`src/rtl/bram_pipeline_control_fsm.sv`:
```
// Frame sequencer for a chain of BRAM pipeline stages rotating through NUM_BUFS frame buffers.
// Stages join one per frame as the pipeline fills; each frame waits for start acks and then for all stages to go idle.
module bram_pipeline_control_fsm #(
    parameter int NUM_STAGES    = 3,
    parameter int NUM_BUFS      = 2,
    parameter int START_TIMEOUT = 1024,
    parameter int CNT_W         = 16,
    parameter int IDX_W         = $clog2(NUM_BUFS)
) (
    input  logic                        clk_i,
    input  logic                        reset_i,
    input  logic                        enable_i,
    input  logic [NUM_STAGES-1:0]       stage_idle_i,
    output logic [NUM_STAGES-1:0]       stage_start_o,
    output logic [NUM_STAGES*IDX_W-1:0] stage_index_o,
    output logic [NUM_STAGES-1:0]       stage_enabled_o,
    output logic [CNT_W-1:0]            frame_count_o,
    output logic                        timeout_err_o,
    output logic                        busy_o
);

    localparam int WD_W = (START_TIMEOUT > 1) ? $clog2(START_TIMEOUT) : 1;
    localparam logic [WD_W-1:0] WD_LAST = WD_W'((START_TIMEOUT > 0) ? START_TIMEOUT - 1 : 0);
    localparam logic [NUM_STAGES-1:0] FILL_RST = NUM_STAGES'(1);

    typedef enum logic [1:0] {
        ST_IDLE,
        ST_START,
        ST_WAIT_DONE
    } state_t;

    state_t                  state_q;
    logic [IDX_W-1:0]        head_q, head_d;
    logic [NUM_STAGES-1:0]   fill_q, fill_d;
    logic [NUM_STAGES-1:0]   seen_q, seen_d;
    logic [NUM_STAGES-1:0]   active;
    logic [WD_W-1:0]         wdog_q;
    logic [CNT_W-1:0]        count_q;
    logic                    err_q;
    logic                    all_acked, wdog_fire, all_idle;

    always_comb begin
        active    = fill_q & ~stage_idle_i;
        seen_d    = seen_q | active;
        all_acked = ((seen_d & fill_q) == fill_q);
        wdog_fire = (START_TIMEOUT != 0) && (wdog_q == WD_LAST);
        all_idle  = (active == '0);
        head_d    = (head_q == IDX_W'(NUM_BUFS - 1)) ? '0 : head_q + IDX_W'(1);
        // shifting a one in saturates naturally once every stage is filled
        fill_d    = {fill_q[NUM_STAGES-2:0], 1'b1};
    end

    always_ff @(posedge clk_i or posedge reset_i) begin
        if (reset_i) begin
            state_q <= ST_IDLE;
            head_q  <= '0;
            fill_q  <= FILL_RST;
            seen_q  <= '0;
            wdog_q  <= '0;
            count_q <= '0;
            err_q   <= 1'b0;
        end else begin
            case (state_q)
                ST_IDLE: begin
                    if (enable_i) begin
                        state_q <= ST_START;
                        seen_q  <= '0;
                        wdog_q  <= '0;
                    end
                end
                ST_START: begin
                    seen_q <= seen_d;
                    wdog_q <= wdog_q + WD_W'(1);
                    // a last ack coinciding with the watchdog wins: no error flagged
                    if (all_acked) begin
                        state_q <= ST_WAIT_DONE;
                    end else if (wdog_fire) begin
                        state_q <= ST_WAIT_DONE;
                        err_q   <= 1'b1;
                    end
                end
                ST_WAIT_DONE: begin
                    if (all_idle) begin
                        head_q  <= head_d;
                        fill_q  <= fill_d;
                        count_q <= count_q + CNT_W'(1);
                        seen_q  <= '0;
                        wdog_q  <= '0;
                        state_q <= enable_i ? ST_START : ST_IDLE;
                    end
                end
                default: state_q <= ST_IDLE;
            endcase
        end
    end

    always_comb begin
        stage_index_o = '0;
        for (int s = 0; s < NUM_STAGES; s++) begin
            stage_index_o[s*IDX_W +: IDX_W] =
                IDX_W'((int'(head_q) + NUM_BUFS - (s % NUM_BUFS)) % NUM_BUFS);
        end
    end

    assign stage_start_o   = (state_q == ST_START) ? (fill_q & ~seen_q) : '0;
    assign stage_enabled_o = fill_q;
    assign frame_count_o   = count_q;
    assign timeout_err_o   = err_q;
    assign busy_o          = (state_q != ST_IDLE);

endmodule

```
`config.mk`:
```
export PLATFORM = asap7
export DESIGN_NAME = bram_pipeline_control_fsm
export DESIGN_NICKNAME = d
export VERILOG_FILES = /design/src/rtl/bram_pipeline_control_fsm.sv
export SDC_FILE = /design/constraint.sdc
export NUM_CORES = 1
export LEC_CHECK = 0
export BUFFER_PORTS_ARGS = -buffer_cell BUFx3_ASAP7_75t_R
export CORE_UTILIZATION = 55
export CORNER = TC
export CTS_CLUSTER_DIAMETER = 40
export DETAILED_ROUTE_END_ITERATION = 10
export PLACE_DENSITY = 0.82
export SYNTH_ARGS = -nofsm -noshare
export SYNTH_HDL_FRONTEND = slang
export SYNTH_SLANG_ARGS = --single-unit
```
`constraint.sdc`:
```
# times in ps, capacitances in fF
create_clock -name clk_i -period 400 [get_ports clk_i]
set_input_delay 0 -clock clk_i [delete_from_list [all_inputs] [get_ports clk_i]]
set_output_delay 0 -clock clk_i [all_outputs]
set_load 1 [all_outputs]
```
Yosys cells after proc, flatten, opt, wreduce, memory -nomap -nowiden
Cells that the tools add are included.

storage, ports and cells
  word-level logic and storage cells = 48
  bits of input ports = 6
  register bits after elaboration = 35
  output and inout port bits = 27

cells by class
  bitwise gates (word level) = 7
  reductions and logical operators = 8
  muxes and demuxes = 14
  eq/ne operators = 7
  add/subtract/negate cells = 5

operator list
  cell                   number
  $pmux 10 s3            1
  $mux 10                2
  $add 16x1->16 const B  1
  $add 10x1->10 const B  1
  $eq 10x10->1 const B   1
  $and 3x3->3            3
  $mux 3                 3
  $pmux 3 s3             1
  $reduce_and 3->1       3
  $mux 2                 4
  $not 3->3              2
  $pmux 2 s3             1
  $ne 2x2->1 const B     2
  $eq 3x3->1             1
  $logic_not 3->1        1
  $ne 3x3->1 const B     1
  $or 3x3->3             1
  $reduce_bool 3->1      1
  $add 1x1->1 const B    2
  $eq 2x1->1 const B     1
  $eq 2x2->1 const B     1
  $logic_not 2->1        1
  $mux 1                 2
  $reduce_and 2->1       1
  3 further kinds        3

Longest topological paths before layout
Gate-level depths: netlist of run 1.

  depth in word-level cells = 7
  depth in mapped cells = 6
  depth with buffers taken out = 5

Worst setup path before layout of run 1
OpenSTA, ideal clock, no wires.

  path type = register -> register
  start point = reg fill_q[1], in the netlist stage_enabled_o[1]
  end point = reg wdog_q[2]
  cell stages (with the launch flop) = 6
  required time = 381.3 ps
  library setup time = 18.7 ps
  setup slack = 146.2 ps
  path buffers = 1
  period minus slack after synthesis = 253.8 ps
  arrival = 235.1 ps
  cell sequence = DFFASRHQNx1 -> OA221x2 -> NAND3x2 -> BUFx4f -> AND5x1 -> AO21x2

between the ends
  cells in the longest elaborated chain, start to end = 4

RTL lines
  element                     RTL line  text
  start: declaration          34        logic [NUM_STAGES-1:0] fill_q, fill_d;
  start signal: assignment    85        fill_q <= fill_d;
  $and 3x3->3                 43        active = fill_q & ~stage_idle_i;
  $logic_not 3->1             47        all_idle = (active == '0);
  $ne 2x2->1 (no line)        n/a
  $reduce_and 3->1 (no line)  n/a
  end signal: assignment      73        wdog_q <= wdog_q + WD_W'(1);
  end: declaration            37        logic [WD_W-1:0] wdog_q;

Every way passes these cells.
A chain may end at the register's enable or synchronous reset.

Worst setup path in the final report of run 1
  start point = reg fill_q[1], in the netlist stage_enabled_o[1]
  end point = reg wdog_q[9]

The elaborated chain is that of the path after synthesis.

==> results of run 1 <==
[kinds of logic (layout without fill, tap and decap cells)]
| group | Yosys count | after routing |
|---|---|---|
| xor+xnor | 15 | 15 |
| buf+inv | 42 | 82 |
| simple gates | 59 | 59 |
| compound gates | 40 | 40 |
| flops | 35 | 35 |
| other cells | 1 | 36 |
[metal layers]
metal,up-vias,routed length [um]
M1,746,-
M2,1062,188
M3,115,226
M4,21,43
M5,0,18
M6,0,0
M7,-,0
[synthesized netlist by cell type]
cell type    count  area [um^2]
OR4x1            4       0.4082
AND4x1           3       0.3062
OAI21x1          4       0.4666
INVx1           32        1.400
OR3x1           11       0.9623
AND2x2           6       0.5249
AO32x1           1       0.1166
AND5x2           1       0.2916
BUFx2            5       0.3645
OR2x2            2       0.1750
OA211x2          3       0.3499
TIEHIx1          1      0.04374
NAND3x2          1       0.2916
OA21x2          10        1.021
INVx2            2       0.1166
AND5x1           1       0.1166
NAND2x1          5       0.4374
AOI21x1          7       0.8165
BUFx3            2       0.1750
NOR2x1          10       0.8748
AO33x2           1       0.1458
DFFASRHQNx1     35        13.27
OR5x1            1       0.1166
AO31x2           1       0.2333
AO21x2           1       0.1021
BUFx4f           1       0.1166
OA31x2           1       0.2187
AO21x1           8       0.6998
AOI211x1         2       0.3499
OA221x2          1       0.2333
XNOR2x2         15        2.406
AND3x1          14        1.225
[cell type report]
class,count,area (um^2)
tie,36,1.575
clock buffer,8,0.7873
fill,277,15.10
multi-input combinational,114,12.89
inverter,34,1.516
sequential,35,13.27
tap,52,1.516
timing repair buffer,40,3.383
[state kept, by name, summed over array words and instances (netlist names)]
signal           flops
wdog_q              10
timeout_err_o        1
seen_q               3
head_q               1
state_q              2
frame_count_o       16
stage_enabled_o      2
[metrics by stage]
step / std cells / util [%]
2_1_floorplan: 227 / -
3_3_place_gp: 303 / 67.07
3_5_place_dp: 303 / 67.07
4_1_cts: 319 / 69.81
5_1_grt: 319 / 69.81
6_report: 319 / 69.81
[where the power goes]
group | switching (mW) | internal, mW
registers | 0.0290 | 0.111
logic | 0.0701 | 0.0681
clock network | 0.0324 | 0.0318
[worst min-delay path, stage by stage]
cell	delay, ps
BUFx2	14
BUFx3	17
INVx1	7
AND3x1	14
OA21x2	22
[cells in the final DEF (no fill, tap or decap), drive strengths merged, types with 4 or more instances in the layout]
cell type and instances:
DFFASRHQN 35, OR3 11, OA21 10, OR4 4
TIEHI 36, NAND2 5, AND2 6, AOI21 7
XNOR2 15, AO21 9, AND3 14, INV 34
NOR2 10, OAI21 4, BUF 48
[worst paths after layout]
path                                      to  slack, ps  cells after the start          startpoint
max                                wdog_q[9]        126                      4  stage_enabled_o[1]
min                                seen_q[0]          2                      5     stage_idle_i[0]
max reg2reg                        wdog_q[9]        126                      4  stage_enabled_o[1]
min reg2reg                    timeout_err_o         53                      1       timeout_err_o
max in group asynchronous          wdog_q[2]        353                      5             reset_i
min in group asynchronous  frame_count_o[14]         13                      5             reset_i
==> impl_metrics.csv, run 1 <==
group,metric,value,unit
floorplanning,initial_utilization,56.70,%
pwr,peakVddDrop,3.142,mV
floorplanning,die_h,9.182,um
clocking,postCtsSetupRepairBufs,0,
place,post-place-ws,134.2,ps
critical_path,path_buf_inv,0,
sta,min_period,274.1,ps
global_route,grt_first_pass_wirelength,790,um
floorplanning,fp.dieW,9.182,um
floorplanning,core_area,50.04,um^2
synthesis,synth-simple-area-share,20.20,%
drt,num_vias,1944,
floorplanning,ios,33,
clocking,clock_path_buffers,2,
global_route,use_m3,13.43,%
synthesis,synth_xor_area_share,8.479,%
synthesis,ys_seq_elements,35,
global_route,m4_usage,2.107,%
global_route,grt_pass1_vias,1692,
global_route,top_usage_layer,"M2",
synthesis,avgSynthCellArea,0.1478,um^2
sta,report.final.slew_viol_count,0,
critical_path,cp_slowest_cell,"DFFASRHQNx1",
clocking,ctsResizeCount,0,
drt,routedWlPerCell,1.495,um
synthesis,synth-adder-area-share,0,%
synthesis,syn_area,28.37,um^2
critical_path,worstPathArrival,308,ps
pwr,power.leakage,26.78,nW
clocking,clk_pin_slew,33,ps
sta,layout_setup_ws,125.9,ps
place,portBuffers,31,
sta,holdWs,1.568,ps
finish,finalInstanceArea,34.93,um^2
pwr,total_power,0.3419,mW
drt,routed_wirelength,477,um
outcome,status,"completed",
synthesis,ys.warnings.count,1,
min_path,hold_class,"in -> reg",
global_route,gr-total-overflow,0,
sta,timing.slew.headroom,65.35,%
clocking,cts_made_buffers,5,
global_route,track_usage,7.229,%
sta,hold_viol,0,
clocking,clock-sinks,35,
critical_path,cp-end-kind,"flop",
place,globalplace.congestion,0.5540,
drt,viasPerCell,6.094,
finish,drive_above_1_share,34.83,%
pwr,p_per_area,9788,nW/um^2
global_route,grt_max_degree,36,
sta,fin_crit_sh,68.53,%
drt,drt-initial-drc-count,41,
synthesis,syn_inst,192,
synthesis,synth_compound_area_share,16.75,%
sta,tightest_slew,110.9,ps
sta,setup_viol,0,
clocking,hold_buffers,8,
floorplanning,die_area,84.31,um^2
critical_path,required,434,ps
critical_path,critPathMaxStageDelay,77,ps
place,dpl_cell_area,33.56,um^2
clocking,root_buffer,"BUFx2",
drt,ant_nets,0,
drt,dr.pass1.iters,2,
critical_path,crit_chain,"OA221x2, AO21x1, NAND2x1, OA211x2",
sta,fin_tns_setup,0,ps
sta,worst_clock_skew,5.569,ps
critical_path,worstSetupStartpointType,"flop",
global_route,use_m2,16.86,%
critical_path,worstSetupPathType,"reg -> reg",
sta,rsz0062_at_grt,"false",
critical_path,cp_max_fo,12,
floorplanning,rows,26,
synthesis,seq_area_frac_synth,46.76,%
clocking,insertion_delay,52,ps
finish,nNetsFinal,272,
finish,n_antenna_cell,0,
place,dpl.hpwl,365.7,um
synthesis,synth_cell_types,32,
synthesis,synth_comb_area_leader,"simple AND/OR/NAND/NOR gates",
sta,fmax,3648,MHz
finish,areaGrowthSynthToFinish,23.12,%
drt,drc,0,
job,drv_cap,0,
clocking,htreeDepth,2,
critical_path,cpLargestDelayFamily,"compound AO/OA/AOI/OAI gates",
clocking,cts_tree,"done",
(Power assumes the default switching activity.)
==> run 2, diff against run 1 <==
--- a/config.mk
+++ b/config.mk
@@ -6,11 +6,11 @@
 export NUM_CORES = 1
 export LEC_CHECK = 0
 export BUFFER_PORTS_ARGS = -buffer_cell BUFx3_ASAP7_75t_R
-export CORE_UTILIZATION = 55
+export CORE_UTILIZATION = 52
 export CORNER = TC
 export CTS_CLUSTER_DIAMETER = 40
 export DETAILED_ROUTE_END_ITERATION = 10
-export PLACE_DENSITY = 0.82
+export PLACE_DENSITY = 0.81
 export SYNTH_ARGS = -nofsm -noshare
 export SYNTH_HDL_FRONTEND = slang
 export SYNTH_SLANG_ARGS = --single-unit
==> constraint.sdc (replaced) <==
# times in ps, capacitances in fF
create_clock -name clk_i -period 230 [get_ports clk_i]
set_input_delay 0 -clock clk_i [delete_from_list [all_inputs] [get_ports clk_i]]
set_output_delay 0 -clock clk_i [all_outputs]
set_load 1 [all_outputs]
==> run 2 against run 1 <==
Effect of this change: sequential power grew 54%; largest cell class is now multi-input combinational cells; critical path type unchanged; the run now ends with setup timing unresolved; sequential share of layout area down 3.6 points; non-clock buffer count is 34 higher.
==> impl_metrics.csv, run 2 (synthesized netlist as in run 1, its figures left out) <==
group,metric,value,unit
global_route,grt_pass1_vias,1919,
pwr,peakVddDrop,5.683,mV
place,portBuffers,31,
sta,timing.slew.headroom,66.31,%
finish,largest_reg_flops,16,
place,dpl.hpwl,393.3,um
drt,routedWlPerCell,1.493,um
drt,drc,0,
floorplanning,die_h,9.386,um
sta,hold_viol,0,
critical_path,worstSetupPathType,"reg -> reg",
global_route,grt_max_degree,36,
sta,setup_viol,20,
clocking,cts_tree,"done",
drt,num_vias,2107,
sta,min_period,242.2,ps
clocking,clock-sinks,35,
floorplanning,core_area,53.54,um^2
sta,report.final.slew_viol_count,0,
pwr,power.leakage,32.81,nW
critical_path,r2r_start,"state_q[1]",
job,drv_cap,0,
sta,fin_crit_sh,105.3,%
critical_path,worstSetupStartpointType,"flop",
min_path,hold_class,"in -> reg",
critical_path,cp-end-kind,"flop",
critical_path,cp_slowest_cell,"DFFASRHQNx1",
critical_path,path_buf_inv,2,
drt,drt-initial-drc-count,22,
drt,routed_wirelength,530,um
critical_path,cpLargestDelayFamily,"flip-flops",
critical_path,crit_chain,"BUFx3, BUFx6f, AND2x4, AOI211x1, AND4x1, OA21x2",
finish,areaGrowthSynthToFinish,36.18,%
drt,ant_nets,0,
finish,final_common_cell,"BUFx3",
floorplanning,ios,33,
floorplanning,initial_utilization,53.00,%
min_path,min-delay-start,"stage_idle_i[0]",
sta,rsz0062_at_grt,"true",
critical_path,cp_max_fo,6,
sta,worst_clock_skew,5.244,ps
floorplanning,fp.dieW,9.386,um
sta,layout_setup_ws,-12.20,ps
global_route,gr-total-overflow,0,
finish,drive_above_1_share,43.19,%
global_route,track_usage,7.730,%
critical_path,worstPathArrival,280,ps
drt,dr.pass1.iters,2,
critical_path,startpoint,"state_q[1]",
pwr,total_power,0.6929,mW
drt,viasPerCell,5.935,
place,post-place-ws,-5.804,ps
clocking,clock_path_buffers,2,
floorplanning,die_area,88.10,um^2
pwr,p_per_area,17930,nW/um^2
finish,final_cell_mix,"60 x BUFx3, 36 x TIEHIx1, 35 x DFFASRHQNx1, 32 x INVx1, 15 x XNOR2x2",
clocking,clk_pin_slew,35,ps
sta,fmax,4129,MHz
sta,tightest_slew,107.8,ps
global_route,grt_first_pass_wirelength,869,um
clocking,insertion_delay,54,ps
critical_path,required,268,ps
finish,nFillCells,273,
finish,nNetsFinal,306,
clocking,htreeDepth,2,
place,globalplace.congestion,0.5169,
outcome,violations,"setup timing",
clocking,root_buffer,"BUFx2",
critical_path,critPathMaxStageDelay,71,ps
floorplanning,rows,27,
clocking,cts_made_buffers,5,
outcome,status,"finished, violations left",
finish,n_antenna_cell,0,
## run 2: per-stage QoR
step	utilization (%)	setup TNS [ps]	instance area [um^2]	hold slack, ps	std cells
6_report	72.17	-136.4	38.64	1.315	355
5_1_grt	72.17	-264.7	38.64	1.678	355
4_1_cts	71.81	-184.9	38.45	0.7712	354
3_5_place_dp	67.62	-31.21	36.20	32.05	331
3_3_place_gp	67.62	-9.720	36.20	31.14	331
2_1_floorplan	-	-141.8	30.30	10.95	227
## run 2: path summary, 6_finish.rpt
check                                    end  slack, ps  cells past startpoint
setup / recovery                   wdog_q[8]        -12                      6
hold / removal                 timeout_err_o          1                      5
setup reg to reg                   wdog_q[8]        -12                      6
hold reg to reg                timeout_err_o         54                      1
max in group asynchronous   frame_count_o[2]        186                      5
min in group asynchronous  frame_count_o[15]          8                      5
## run 2: worst reg2reg max path: stages, from the launching register on
cell and delay [ps]:
DFFASRHQNx1 71, BUFx3 28, BUFx6f 18, AND2x4 23
AOI211x1 30, AND4x1 36, OA21x2 22
## run 2: where the power goes
group	leakage, nW	internal, mW	switching (mW)	total, mW
registers	6.09	0.192	0.0237	0.216
clock network	0.853	0.0444	0.0646	0.109
logic	25.9	0.195	0.174	0.368
## run 2: layout make-up
class	instances	area (um^2)	share of cell area (%)
Clock buffer	6	0.5686	1.472
Inverter	34	1.531	3.962
Multi-Input combinational cell	114	13.31	34.45
Clock inverter	2	0.1750	0.4528
Timing Repair Buffer	74	6.634	17.17
Tie cell	36	1.575	4.075
Sequential cell	35	13.27	34.34
Tap cell	54	1.575	4.075
## run 2: layer usage
metal	global-route usage, %	share of wire, %	up-vias	wire length, um
M7	0	0	-	0
M1	-	-	814	-
M6	0	0	0	0
M4	2.329	12	16	63
M5	3.019	2.6	0	14
M3	14.84	47	126	250
M2	17.80	38	1151	202
## run 2: repair_timing
action	CTS	global route
endpoints found under the hold margin	41	0
gates resized for setup	7	4
setup endpoints to repair	21	30
pin swaps	10	12
hold buffers	9	0
setup buffers	6	2
==> run 3, diff against run 2 <==
--- a/config.mk
+++ b/config.mk
@@ -11,6 +11,7 @@
 export CTS_CLUSTER_DIAMETER = 40
 export DETAILED_ROUTE_END_ITERATION = 10
 export PLACE_DENSITY = 0.81
+export SETUP_SLACK_MARGIN = 5.0
 export SYNTH_ARGS = -nofsm -noshare
 export SYNTH_HDL_FRONTEND = slang
 export SYNTH_SLANG_ARGS = --single-unit
==> run 3 against run 2 <==
Effect of this change: the run still ends with setup timing unresolved; first-iteration DRC count shrank 77%; register-to-register slack is essentially flat; worst setup slack lost 1.3 ps; via count shrank 1.0%; final cell count grew 1.7%; count of clock-buffer cells in the layout grew 1; design area grew 2.0%; largest cell class unchanged; highest routed layer unchanged.
==> impl_metrics.csv, run 3 (synthesized netlist as in run 1, its figures left out) <==
group,metric,value,unit
floorplanning,die_area,88.10,um^2
global_route,track_usage,7.908,%
finish,final_core_util,73.64,%
outcome,status,"finished, violations left",
clocking,clock-sinks,35,
clocking,cts_tree,"done",
drt,drc,0,
place,globalplace.congestion,0.5292,
global_route,grt_first_pass_wirelength,893,um
drt,num_vias,2086,
floorplanning,ios,33,
finish,finalInstanceArea,39.42,um^2
pwr,power.leakage,34.15,nW
sta,holdWs,1.502,ps
critical_path,rr_worst_depth,5,
sta,setup_viol,22,
sta,fin_crit_sh,105.9,%
finish,drive_above_1_share,44.30,%
critical_path,worstSetupStartpointType,"flop",
critical_path,startpoint,"wdog_q[1]",
drt,wl_m4,58,um
clocking,cts_made_buffers,5,
critical_path,crit_path_end,"wdog_q[5]",
pwr,intPower,0.4649,mW
drt,dr.pass1.iters,2,
drt,wl_m3,260,um
clocking,htreeDepth,2,
drt,routed_wirelength,540,um
critical_path,worstPathArrival,279,ps
drt,viasPerCell,5.778,
pwr,clockPowerShare,15.9,%
pwr,total_power,0.7309,mW
critical_path,required,266,ps
job,drv_cap,0,
critical_path,worstSetupPathType,"reg -> reg",
global_route,gr-total-overflow,0,
finish,multi_input_area,13.41,um^2
finish,final_common_cell,"BUFx3",
sta,hold_viol,0,
critical_path,r2r_end,"wdog_q[5]",
drt,m2Wirelength,204,um
critical_path,reg2reg_slack,-14,ps
clocking,clock_path_buffers,2,
clocking,clk_pin_slew,33,ps
place,post-place-ws,-7.482,ps
place,dpl_cell_area,36.44,um^2
pwr,power_frac_comb,54.8,%
floorplanning,fp.dieW,9.386,um
drt,drt-initial-drc-count,5,
sta,layout_setup_ws,-13.55,ps
floorplanning,rows,27,
pwr,p_per_area,18540,nW/um^2
global_route,grt_pass1_vias,2032,
finish,nFillCells,259,
critical_path,cp_max_fo,5,
place,portBuffers,31,
pwr,peakVddDrop,5.335,mV
clocking,root_buffer,"BUFx2",
sta,fmax,4106,MHz
pwr,p_seq_share,29.2,%
sta,rsz0062_at_grt,"true",
finish,nNetsFinal,312,
drt,routedWlPerCell,1.496,um
floorplanning,die_h,9.386,um
place,dpl.hpwl,399.6,um
clocking,insertion_delay,52,ps
sta,tightest_slew,106.6,ps
pwr,switchingPower,0.2660,mW
finish,final_cell_mix,"65 x BUFx3, 36 x TIEHIx1, 35 x DFFASRHQNx1, 32 x INVx1, 15 x XNOR2x2",
finish,largest_reg_flops,16,
global_route,grt_max_degree,36,
drt,ant_nets,0,
finish,n_antenna_cell,0,
min_path,hold_class,"in -> reg",
sta,worst_clock_skew,5.766,ps
finish,areaGrowthSynthToFinish,38.95,%
sta,timing.slew.headroom,66.70,%
finish,ff_latch_area,13.27,um^2
floorplanning,core_area,53.54,um^2
pwr,p_sw_share,36.40,%
outcome,violations,"setup timing",
sta,report.final.slew_viol_count,0,
floorplanning,initial_utilization,53.00,%
critical_path,r2r_start,"wdog_q[1]",
critical_path,cp-end-kind,"flop",
sta,min_period,243.6,ps
run 3: routing by layer:
| metal | share of wire [%] | vias to the layer above | GRT usage, % |
|---|---|---|---|
| M1 | - | 828 | - |
| M3 | 48 | 109 | 15.67 |
| M4 | 11 | 15 | 2.795 |
| M2 | 38 | 1134 | 17.58 |
| M5 | 3.0 | 0 | 2.678 |
| M6 | 0 | 0 | 0 |
| M7 | 0 | - | 0 |
run 3: stage by stage:
step | instances | TNS (ps)
2_1_floorplan | 227 | -141.1
3_3_place_gp | 333 | -18.16
3_5_place_dp | 333 | -55.45
4_1_cts | 358 | -103.4
5_1_grt | 361 | -289.4
6_report | 361 | -142.9
run 3: power groups by stage:
stage	sequential (mW)	clock, mW	combinational (mW)
6_report	0.214	0.116	0.401
5_1_grt	0.216	0.122	0.416
4_1_cts	0.214	0.118	0.392
3_5_place_dp	0.222	0	0.330
3_3_place_gp	0.221	0	0.328
2_1_floorplan	0.226	0	0.221
run 3: timing repair:
action | CTS | global route
hold buffers | 7 | 0
setup buffers | 9 | 3
endpoints found under the setup margin | 27 | 37
gates resized for setup | 13 | 1
hold endpoints to repair | 41 | 0
pin swaps | 20 | 13
gates cloned | 1 | 0
run 3: final cells by class:
type                            instances  share of cell area (%)
Clock buffer                            7                   1.886
Clock inverter                          1                  0.1849
Inverter                               34                   3.957
Multi-Input combinational cell        115                   34.02
Sequential cell                        35                   33.65
Tap cell                               54                   3.994
Tie cell                               36                   3.994
Timing Repair Buffer                   79                   18.31
run 3: how the worst min path moves through the flow:
| stage | startpoint | end | cells after the start | slack [ps] |
|---|---|---|---|---|
| 6_report | stage_idle_i[0] | seen_q[0] | 5 | 2 |
| 5_1_grt | stage_idle_i[1] | seen_q[1] | 5 | 2 |
| 4_1_cts | stage_idle_i[0] | seen_q[0] | 5 | 0.8 |
| 3_5_place_dp | enable_i | state_q[0] | 2 | 32 |
| 3_3_place_gp | enable_i | state_q[0] | 2 | 31 |
| 2_1_floorplan | enable_i | state_q[0] | 1 | 11 |
run 3: worst max-delay path: stages (launching register included):
cell	delay [ps]
DFFASRHQNx1	69
OR4x1	55
BUFx3	26
AOI211x1	26
AND3x1	29
OA21x2	21
